File: src/rtl/stream_frame_arbiter.sv
// Frame-granular round-robin arbiter: two ready/valid pixel sources share
// one downstream stage, one full WIDTH x HEIGHT frame per grant.
module stream_frame_arbiter #(
  parameter int WIDTH      = 32,
  parameter int HEIGHT     = 32,
  parameter int DATA_WIDTH = 16
) (
  input  logic                  clk,
  input  logic                  reset,
  input  logic                  in0_valid,
  input  logic [DATA_WIDTH-1:0] in0_data,
  output logic                  in0_ready,
  input  logic                  in1_valid,
  input  logic [DATA_WIDTH-1:0] in1_data,
  output logic                  in1_ready,
  output logic                  data_out_valid,
  output logic [DATA_WIDTH-1:0] data_out_data,
  input  logic                  data_out_ready,
  output logic                  data_out_src,
  output logic                  data_out_sof,
  output logic                  data_out_eol,
  output logic                  data_out_eof,
  output logic                  busy
);

  localparam int XW = (WIDTH > 1) ? $clog2(WIDTH) : 1;
  localparam int YW = (HEIGHT > 1) ? $clog2(HEIGHT) : 1;
  localparam logic [XW-1:0] XMAX = XW'(WIDTH - 1);
  localparam logic [YW-1:0] YMAX = YW'(HEIGHT - 1);

  typedef enum logic {
    IDLE,
    BUSY
  } state_t;

  state_t        state;
  logic          owner;
  logic          last_grant;
  logic [XW-1:0] x;
  logic [YW-1:0] y;

  logic active;
  logic sel_valid;
  logic xfer;
  logic at_eol;
  logic at_eof;
  logic winner;

  // Reset overrides the registered state so outputs drop the same cycle.
  assign active    = (state == BUSY) && !reset;
  assign sel_valid = owner ? in1_valid : in0_valid;

  assign data_out_valid = active && sel_valid;
  assign data_out_data  = owner ? in1_data : in0_data;
  assign data_out_src   = reset ? 1'b0 : owner;

  assign in0_ready = active && !owner && data_out_ready;
  assign in1_ready = active &&  owner && data_out_ready;

  assign at_eol = (x == XMAX);
  assign at_eof = at_eol && (y == YMAX);

  assign data_out_sof = active && (x == '0) && (y == '0);
  assign data_out_eol = active && at_eol;
  assign data_out_eof = active && at_eof;

  assign busy = active;
  assign xfer = data_out_valid && data_out_ready;

  // Contested grant goes to whichever source did not own the last frame.
  assign winner = (in0_valid && in1_valid) ? ~last_grant : in1_valid;

  always_ff @(posedge clk) begin
    if (reset) begin
      state      <= IDLE;
      owner      <= 1'b0;
      last_grant <= 1'b1;
      x          <= '0;
      y          <= '0;
    end else begin
      unique case (state)
        IDLE: begin
          if (in0_valid || in1_valid) begin
            owner <= winner;
            state <= BUSY;
          end
        end
        BUSY: begin
          if (xfer) begin
            if (at_eof) begin
              x          <= '0;
              y          <= '0;
              last_grant <= owner;
              state      <= IDLE;
            end else if (at_eol) begin
              x <= '0;
              y <= y + YW'(1);
            end else begin
              x <= x + XW'(1);
            end
          end
        end
        default: state <= IDLE;
      endcase
    end
  end

endmodule

File: config.mk
export PLATFORM = asap7
export DESIGN_NAME = stream_frame_arbiter
export DESIGN_NICKNAME = d
export VERILOG_FILES = /design/src/rtl/stream_frame_arbiter.sv
export SDC_FILE = /design/constraint.sdc
export NUM_CORES = 1
export LEC_CHECK = 0
export ABC_AREA = 1
export BUFFER_PORTS_ARGS = -buffer_cell BUFx2_ASAP7_75t_R
export CAP_MARGIN = 20
export CORE_MARGIN = 1.5
export CORE_UTILIZATION = 49
export CORNER = BC
export DETAILED_ROUTE_END_ITERATION = 12
export GPL_ROUTABILITY_DRIVEN = 1
export PLACE_DENSITY = 0.85
export SYNTH_ARGS = -nofsm -noshare
export SYNTH_HDL_FRONTEND = slang
export SYNTH_SLANG_ARGS = --single-unit
File: constraint.sdc
# times in ps, capacitances in fF
create_clock -name clk -period 460 [get_ports clk]
set_clock_uncertainty 5 [all_clocks]
set_input_delay 23 -clock clk [delete_from_list [all_inputs] [get_ports clk]]
set_output_delay 23 -clock clk [all_outputs]
set_load 3 [all_outputs]
Yosys cells after proc, flatten, opt, wreduce, memory -nomap -nowiden

Cells that the tools add are included.

Reduce and logical (&&, ||, !) cells: 23
Equal/unequal tests: 2
Muxes and demuxes: 12
Bitwise operators: 2
Add/subtract/negate cells: 2

Operators by type and width:

| kind                                                           | count |
|---|---|
| 5-bit two-way mux                                              | 4 |
| 16-bit two-way mux                                             | 1 |
| 1-bit logical AND                                              | 13 |
| 5-bit by 1-bit adder with 5-bit output (second input constant) | 2 |
| 5-bit == test (second input constant)                          | 2 |
| 5-bit logical NOT                                              | 2 |
| 1-bit two-way mux                                              | 6 |
| 3-bit AND reduction                                            | 2 |
| 2-bit AND reduction                                            | 2 |
| 1-bit logical NOT                                              | 2 |
| 1-bit inverter                                                 | 2 |
| 1-bit one-hot mux with 2 select lines                          | 1 |
| 2-bit nonzero test                                             | 1 |
| 1-bit logical OR                                               | 1 |

Output and inout port bits: 24
Bits of input ports: 37
Word-level logic and storage cells: 46
Register bits: 13

Depth between registers and ports, before layout

Gate-level depths: netlist of run 1.

Depth in word-level cells: 6
Gate-level depth with buffers: 8
Depth with buffers taken out: 8

Worst setup path before layout of run 1

No wires, ideal clock.

Kind: reg-to-reg
Start: register state
End: register last_grant
Arrival: 148.3 ps
Setup time: 15.4 ps
Cell stages (with the launch flop): 8
Required time: 439.6 ps
Clock period less this slack: 168.7 ps
Slack: 291.3 ps
Path buffers: 0
Path through: DFFHQNx1 > NOR2x2 > OAI21x1 > NOR2x2 > NAND2x2 > INVx5 > NAND3x1 > NAND2x2

Word-level cells in the longest chain between the ends: 4

Ends and longest elaborated chain:

| element                       | RTL line | RTL |
|---|---|---|
| start: declaration            | 36       | `state_t state;` |
| start signal: assignment      | 75       | `state <= IDLE;` |
| start signal: assignment      | 85       | `state <= BUSY;` |
| start signal: assignment      | 94       | `state <= IDLE;` |
| 1-bit logical AND             | 50       | `assign active = (state == BUSY) && !reset;` |
| net busy                      | 23       | `output logic busy` |
| 1-bit logical AND             | 53       | `assign data_out_valid = active && sel_valid;` |
| 1-bit logical AND             | 68       | `assign xfer = data_out_valid && data_out_ready;` |
| 3-bit AND reduction (no line) | n/a      |  |
| end signal: assignment        | 93       | `last_grant <= owner;` |
| end: declaration              | 38       | `logic last_grant;` |

The timed path passes the listed nets, and every way through them passes these cells.
A chain may end at the register's enable or synchronous reset.

Worst setup path after layout of run 1

Start: register owner
End: output data_out_data[11]

Word-level cells in the longest chain between the ends: 1

Ends and longest elaborated chain:

| element                  | RTL line | RTL |
|---|---|---|
| start: declaration       | 37       | `logic owner;` |
| start signal: assignment | 84       | `owner <= winner;` |
| 16-bit two-way mux       | 54       | `assign data_out_data = owner ? in1_data : in0_data;` |
| end: declaration         | 17       | `output logic [DATA_WIDTH-1:0] data_out_data,` |

No other way between the ends.

==> impl_metrics.ini, run 1 <==
[synth]
async_flop_share_pct = 0
synth_top_area_share_pct = 26.5
yosysTopAreaCell = DFFHQNx1
yosys-top-cells-count = 20 x AO21x1, 18 x AND2x2, 13 x DFFHQNx1
yosys_most_used_dff = DFFHQNx1
syn_avg_cell_area_sq_um = 0.114
yosys_warnings = 1
synth_area_leaders = DFFHQNx1 27%, AO21x1 12%, AND2x2 11%, AND3x1 6.7%, NAND2x1 6.7%
synth_cell_types = 24
synth_nets = 163
syn_inst = 126
netlist_area_sq_um = 14.3
yosysSeqAreaShare_pct = 26.5
ys_ff_latch = 13
synth_most_common_cell = AO21x1

[clocking]
root_buffer = BUFx2
hold_buffers = 1
numCtsBuffers = 3
clock_path_buffers = 2
clk_pin_slew_ps = 18
cts_max_level = 1
cts_tree = done
clock_latency_ps = 31
postCtsSetupRepairBufs = 0
cts_resized = 0
cts.sinks = 13

[placement]
finalWeightedCongestion = 0.477
placedInstanceArea_sq_um = 19.3
dp_hpwl_microns = 315
dp_slack_ps = 243
io_buffers = 60
dp.cells = 219

[sta]
finalHoldViolations = 0
setup_viol = 0
tightest_slew_ps = 101
fmax_ghz = 4.40
rsz0062_at_grt = no
slew_viol_final = 0
period_minus_slack_ps = 227
post-route-period-util_pct = 49.4
finalSetupTns_ps = 0
slew_headroom_pct = 68.3
setup_ws_ps = 233

[route]
routed_wl_microns = 368
dr.first_iter.drc_count = 20
drc_errors = 0
via_per_inst = 5.77
num_vias = 1293
ant_nets = 0
first_pass_iters = 2
wire_per_inst_microns = 1.64

[worst_setup_path]
cp_data_arrival_time_ps = 199
worstSetupPathType = flip-flop to output pin
setup.worst_path.end_class = output pin
worstSetupStartpointType = flip-flop
cp_data_required_time_ps = 432
crit_path_max_fanout = 21

[hold_path]
hp-class = input pin to flip-flop

[floorplanning]
die_h_microns = 8.40
row_count = 19
start_util_pct = 52.2
core_sq_um = 27.4
die-width_microns = 8.40
num_io_pins = 61
die-area_sq_um = 70.6

[global_route]
grt_max_degree = 22
grtUsageTotal_pct = 6.28
overflow = 0
grt_pass1_wl_microns = 554
grt_pass1_vias = 1160

[cells_and_area]
utilization_pct = 71.9
final_cell_count_no_fill = 224
antenna_cells = 0
drive_gt1_share_pct = 51.1
stdcell_area_sq_um = 19.7
syn_to_final_growth_pct = 37.8
nets = 224

[pwr]
vdd_drop_max_v = 0.00213
pwr-share-clk_pct = 24.7
power_density_nw_per_um2 = 5310
p_seq_share_pct = 42.4
intPower_w = 0.0000733
p_switching_w = 0.0000313
power.leakage_nw = 12.0
comb_power_share_pct = 32.8
switching_share_pct = 29.9

[run_status]
status = completed

[run]
maxCapViolCount = 0
## registers in the layout (all words and copies together), names as in the netlist
| signal | cells |
|---|---|
| last_grant | 1 |
| owner | 1 |
| state | 1 |
| x | 5 |
| y | 5 |
## power groups by stage
stage / Combinational (W) / Clock [W] / Sequential (W)
floorplan: 0.0000215 / 0 / 0.0000451
global placement: 0.0000342 / 0 / 0.0000459
detailed placement: 0.0000344 / 0 / 0.0000460
CTS: 0.0000346 / 0.0000263 / 0.0000444
global route: 0.0000356 / 0.0000275 / 0.0000444
finish: 0.0000344 / 0.0000259 / 0.0000444
## metrics by stage
step           hold WS [ps]  power (W)
4_1_cts                11.1   0.000105
3_3_place_gp           35.5  0.0000801
3_5_place_dp           36.4  0.0000804
2_1_floorplan          25.8  0.0000666
6_report               11.5   0.000105
5_1_grt                11.0   0.000108
## layout by cell type, fill, tap and decap left out, drive strengths merged
cell type,count
OA211,1
NOR2,10
NAND2,13
AO21,20
BUF,65
AOI21,7
OA21,1
AND2,18
AND3,11
DFFHQN,13
XNOR2,1
AO22,1
AND5,1
AND4,2
OAI21,4
XOR2,2
OR3,1
INV,13
NAND3,2
## path summary, 6_finish.rpt
path         start           endpoint  slack [ps]  cells after the start
min reg2reg   x[3]               x[3]          41                      1
max reg2reg  owner               y[0]         248                      6
max          owner  data_out_data[11]         233                      3
min          reset               y[4]          12                      3
## critical path, cell delays in order, from the launching register on
cell	delay [ps]
DFFHQNx1	81
INVx2	41
AO21x1	26
BUFx2	17
## metal layers
metal / routed length (microns) / track usage [%]
M7: 0 / 0
M6: 0 / 0
M5: 20 / 2.88
M4: 35 / 2.37
M3: 164 / 11.6
M2: 148 / 14.0
## layout make-up
| class | count | area [sq um] |
|---|---|---|
| Timing Repair Buffer | 61 | 4.45 |
| Inverter | 13 | 0.642 |
| Tap cell | 38 | 1.11 |
| Sequential cell | 13 | 3.79 |
| Multi-Input combinational cell | 95 | 9.43 |
| Fill cell | 145 | 7.71 |
| Clock buffer | 4 | 0.292 |
## kinds of logic (layout without fill, tap and decap cells)
group           Yosys count  count (layout)  share of synthesized area (%)
buf+inv                  18              78                           7.54
simple gates             58              58                           38.9
xor+xnor                  3               3                           3.36
compound gates           34              34                           23.6
flops                    13              13                           26.5
No activity file was read; power rests on OpenSTA's default activity.
==> inputs of run 2 (changes only) <==
--- a/config.mk
+++ b/config.mk
@@ -9,11 +9,11 @@
 export BUFFER_PORTS_ARGS = -buffer_cell BUFx2_ASAP7_75t_R
 export CAP_MARGIN = 20
 export CORE_MARGIN = 1.5
-export CORE_UTILIZATION = 49
+export CORE_UTILIZATION = 46
 export CORNER = BC
 export DETAILED_ROUTE_END_ITERATION = 12
 export GPL_ROUTABILITY_DRIVEN = 1
-export PLACE_DENSITY = 0.85
+export PLACE_DENSITY = 0.81
 export SYNTH_ARGS = -nofsm -noshare
 export SYNTH_HDL_FRONTEND = slang
 export SYNTH_SLANG_ARGS = --single-unit
==> constraint.sdc (replaced) <==
# times in ps, capacitances in fF
create_clock -name clk -period 220 [get_ports clk]
set_clock_uncertainty 5 [all_clocks]
set_input_delay 11 -clock clk [delete_from_list [all_inputs] [get_ports clk]]
set_output_delay 11 -clock clk [all_outputs]
set_load 3 [all_outputs]
==> run 2 against run 1 <==
  * Routed wire length is 4.3% higher
  * Critical path type unchanged
  * Via count is 1.9% higher
  * Sequential cell count is the same
  * Combinational power grew 120%
==> impl_metrics.ini, run 2 (synthesis gave the netlist of run 1 again) <==
[sta]
slew_viol_final = 0
post-route-period-util_pct = 89.0
period_minus_slack_ps = 196
whs_ps = 3.95
rsz0062_at_grt = no
tightest_slew_ps = 61.2
finalHoldViolations = 0
slew_headroom_pct = 80.9
fmax_ghz = 5.11
finalSetupTns_ps = 0
setup_viol = 0

[worst_setup_path]
cp_data_required_time_ps = 204
critical-path-slowest-cell = DFFHQNx1
cpMostUsedCell = AND3x1
crit_path_max_fanout = 5
worstSetupPathType = flip-flop to output pin
worstSetupStartpointType = flip-flop
setup.worst_path.end_class = output pin
cp_data_arrival_time_ps = 180
path_cells = NOR2x1 -> AND3x1 -> AND3x1 -> BUFx2
slowest_delay_ps = 53

[global_route]
overflow = 0
grt_max_degree = 19
grt_pass1_wl_microns = 618
grt_pass1_vias = 1307
grtUsageTotal_pct = 6.39

[placement]
io_buffers = 60
dp_hpwl_microns = 331
placedInstanceArea_sq_um = 19.6
finalWeightedCongestion = 0.482
dp.cells = 223

[cells_and_area]
nets = 228
drive_gt1_share_pct = 52.1
final_cell_mix = 67 x BUFx2, 20 x AO21x1, 18 x AND2x2
top_regs = x x5, y x5
stdcell_area_sq_um = 20.1
antenna_cells = 0
final_cell_count_no_fill = 230
mostFrequentLayoutCell = BUFx2
utilization_pct = 66.9
syn_to_final_growth_pct = 40.5

[clocking]
hold_buffers = 3
root_buffer = BUFx2
cts_tree = done
clock_latency_ps = 32
clk_pin_slew_ps = 17
cts_max_level = 1
numCtsBuffers = 3
cts_resized = 0
clock_path_buffers = 2
postCtsSetupRepairBufs = 0
cts.sinks = 13

[pwr]
p_switching_w = 0.0000667
intPower_w = 0.000155
switching_share_pct = 30.2
p_seq_share_pct = 41.2
comb_power_share_pct = 34.1
pwr-share-clk_pct = 24.7
power_density_nw_per_um2 = 11000
power.leakage_nw = 12.4
vdd_drop_max_v = 0.00455

[route]
via_per_inst = 5.73
num_vias = 1317
first_pass_iters = 2
routed_wl_microns = 384
wl_m4_microns = 33
wl_m2_microns = 135
dr_wl_m3_microns = 192
wire_per_inst_microns = 1.67
dr.first_iter.drc_count = 34
drc_errors = 0
ant_nets = 0

[floorplanning]
start_util_pct = 47.6
die-width_microns = 8.58
die-area_sq_um = 73.5
num_io_pins = 61
die_h_microns = 8.58
row_count = 20
core_sq_um = 30.0

[run]
maxCapViolCount = 0

[hold_path]
hp-class = input pin to flip-flop

[run_status]
status = completed
## run 2: area by class of cell
class	count	area [sq um]
clock buffers	4	0.292
fillers	168	9.94
inverters	13	0.642
multi-input cells	95	9.43
flip-flops and latches	13	3.79
well taps	40	1.17
repair buffers	65	4.77
## run 2: metal layers
metal  part of all wire [%]  vias to the layer above  global-route usage (%)
M1                        -                      544                       -
M2                       35                      657                    12.8
M3                       50                       77                    13.0
M4                      8.6                       39                    2.00
M5                      6.3                        0                    3.19
M6                        0                        0                       0
M7                        0                        -                       0
## run 2: worst max-delay path, delay by kind of cell, from the launching register on
family / cells / cell delay (ps)
flops: 1 / 53
buf+inv: 1 / 17
simple gates: 3 / 77
## run 2: stage by stage
step           setup slack, ps  power (W)
3_3_place_gp              49.3   0.000168
4_1_cts                   22.4   0.000223
3_5_place_dp              46.6   0.000169
5_1_grt                   17.1   0.000227
6_report                  24.1   0.000221
2_1_floorplan             51.3   0.000139
## run 2: worst paths after layout
path,startpoint,endpoint,slack (ps),depth (start not counted)
max,y[0],data_out_eof,24,4
min,reset,last_grant,4,4
max reg2reg,state,last_grant,48,7
min reg2reg,x[3],x[3],41,1
## run 2: power groups by stage
stage               Clock (W)  Combinational (W)  Sequential, W
floorplan                   0          0.0000450      0.0000943
global placement            0          0.0000739      0.0000944
detailed placement          0          0.0000746      0.0000945
CTS                 0.0000556          0.0000760      0.0000912
global route        0.0000578          0.0000783      0.0000911
finish              0.0000547          0.0000754      0.0000912
==> inputs of run 3 (changes only) <==
--- a/config.mk
+++ b/config.mk
@@ -8,12 +8,14 @@
 export ABC_AREA = 1
 export BUFFER_PORTS_ARGS = -buffer_cell BUFx2_ASAP7_75t_R
 export CAP_MARGIN = 20
+export CELL_PAD_IN_SITES_DETAIL_PLACEMENT = 0
+export CELL_PAD_IN_SITES_GLOBAL_PLACEMENT = 1
 export CORE_MARGIN = 1.5
-export CORE_UTILIZATION = 46
+export CORE_UTILIZATION = 33
 export CORNER = BC
 export DETAILED_ROUTE_END_ITERATION = 12
 export GPL_ROUTABILITY_DRIVEN = 1
-export PLACE_DENSITY = 0.81
+export PLACE_DENSITY_LB_ADDON = 0.1
 export SYNTH_ARGS = -nofsm -noshare
 export SYNTH_HDL_FRONTEND = slang
 export SYNTH_SLANG_ARGS = --single-unit
==> run 3 against run 2 <==
  * Routed wire length rose by 2.1%
  * Power fell by 0.24%
  * Non-clock buffer count unchanged
  * Global-route usage fell by 1.2 points
  * Sequential share of layout area down 0.15 points
  * Critical path depth did not move
  * Hold slack improved by 3.2 ps
  * Via count is 1.4% higher
  * Clock power about the same
  * Sequential power is essentially flat
  * Register-to-register slack about the same
  * Worst setup slack lost 2.5 ps
  * Critical endpoint unchanged
==> impl_metrics.ini, run 3 (synthesis gave the netlist of run 1 again) <==
[clocking]
clk_pin_slew_ps = 18
clock_latency_ps = 31
cts_tree = done
clock_path_buffers = 2
cts_max_level = 1
numCtsBuffers = 3
cts_resized = 0
root_buffer = BUFx2
cts.sinks = 13

[run_status]
status = completed

[run]
maxCapViolCount = 0

[floorplanning]
die_h_microns = 9.58
num_io_pins = 61
die-width_microns = 9.58
die-area_sq_um = 91.8
start_util_pct = 35.2
row_count = 23
core_sq_um = 40.6

[worst_setup_path]
worstSetupPathType = flip-flop to output pin
crit_path_max_fanout = 5
setup.worst_path.end_class = output pin
worstSetupStartpointType = flip-flop
cp_data_required_time_ps = 204
cp_data_arrival_time_ps = 182

[sta]
finalHoldViolations = 0
slew_headroom_pct = 79.6
tightest_slew_ps = 65.4
slew_viol_final = 0
period_minus_slack_ps = 198
fmax_ghz = 5.04
setup_viol = 0
whs_ps = 7.19
finalSetupTns_ps = 0
rsz0062_at_grt = no
post-route-period-util_pct = 90.2

[route]
via_per_inst = 5.66
first_pass_iters = 2
dr.first_iter.drc_count = 24
wire_per_inst_microns = 1.66
ant_nets = 0
drc_errors = 0
routed_wl_microns = 392
num_vias = 1336

[placement]
io_buffers = 60
dp.cells = 228
dp_hpwl_microns = 337
finalWeightedCongestion = 0.478

[cells_and_area]
utilization_pct = 49.9
mostFrequentLayoutCell = BUFx2
final_cell_mix = 68 x BUFx2, 20 x AO21x1, 18 x AND2x2
drive_gt1_share_pct = 52.1
top_regs = x x5, y x5
final_cell_count_no_fill = 236
antenna_cells = 0
syn_to_final_growth_pct = 41.6
nets = 228

[hold_path]
hp-class = input pin to flip-flop

[global_route]
overflow = 0
grtUsageTotal_pct = 5.23
grt_pass1_wl_microns = 606
grt_max_degree = 20
grt_pass1_vias = 1304

[pwr]
power.leakage_nw = 12.3
vdd_drop_max_v = 0.00332
power_density_nw_per_um2 = 10900
## run 3: cell count changes in the layout (fill, tap and decap cells not counted)
| cell | change |
|---|---|
| BUFx2 | +1 |
| BUFx3 | -1 |
## run 3: timing repair
item / CTS / global route
setup buffers: 0 / 0
endpoints found under the hold margin: 5 / 0
hold buffers: 4 / 0
## run 3: cell type report
type	instances	area (sq um)
clock buffers	4	0.292
fillers	249	20.3
inverters	13	0.642
multi-input cells	95	9.43
flip-flops and latches	13	3.79
well taps	46	1.34
repair buffers	65	4.75
## run 3: report_power, final
group	total (W)	internal, W	switching (W)
clock network	0.0000546	0.0000242	0.0000304
logic	0.0000751	0.0000404	0.0000347
registers	0.0000910	0.0000898	0.00000123
total	0.000221	0.000154	0.0000663
## run 3: final timing paths
| path | endpoint | slack [ps] | cells after the start | startpoint |
|---|---|---|---|---|
| worst max-delay path | data_out_eof | 22 | 4 | y[0] |
| worst min-delay path | state | 7 | 3 | in1_valid |
| worst max register to register | last_grant | 48 | 7 | state |
| worst min register to register | x[3] | 41 | 1 | x[3] |
## run 3: metal layers
metal,vias up,track usage [%],wire length (microns)
M2,668,10.1,133
M4,45,2.08,37
M1,544,-,-
M3,77,10.7,169
M7,-,0,0
M6,0,0,0
M5,2,2.72,52
## run 3: worst max-delay path, stage by stage (launching register included)
cell and delay [ps]:
DFFHQNx1 54, NOR2x1 25, AND3x1 32, AND3x1 21, BUFx2 17
## run 3: per-stage QoR
| step | cell area, sq um | setup WS, ps | total power (W) |
|---|---|---|---|
| global route | 20.3 | 16.5 | 0.000227 |
| CTS | 20.3 | 22.1 | 0.000222 |
| global placement | 19.7 | 48.5 | 0.000168 |
| detailed placement | 19.7 | 46.4 | 0.000169 |
| floorplan | 14.3 | 51.3 | 0.000139 |
| finish | 20.3 | 21.7 | 0.000221 |
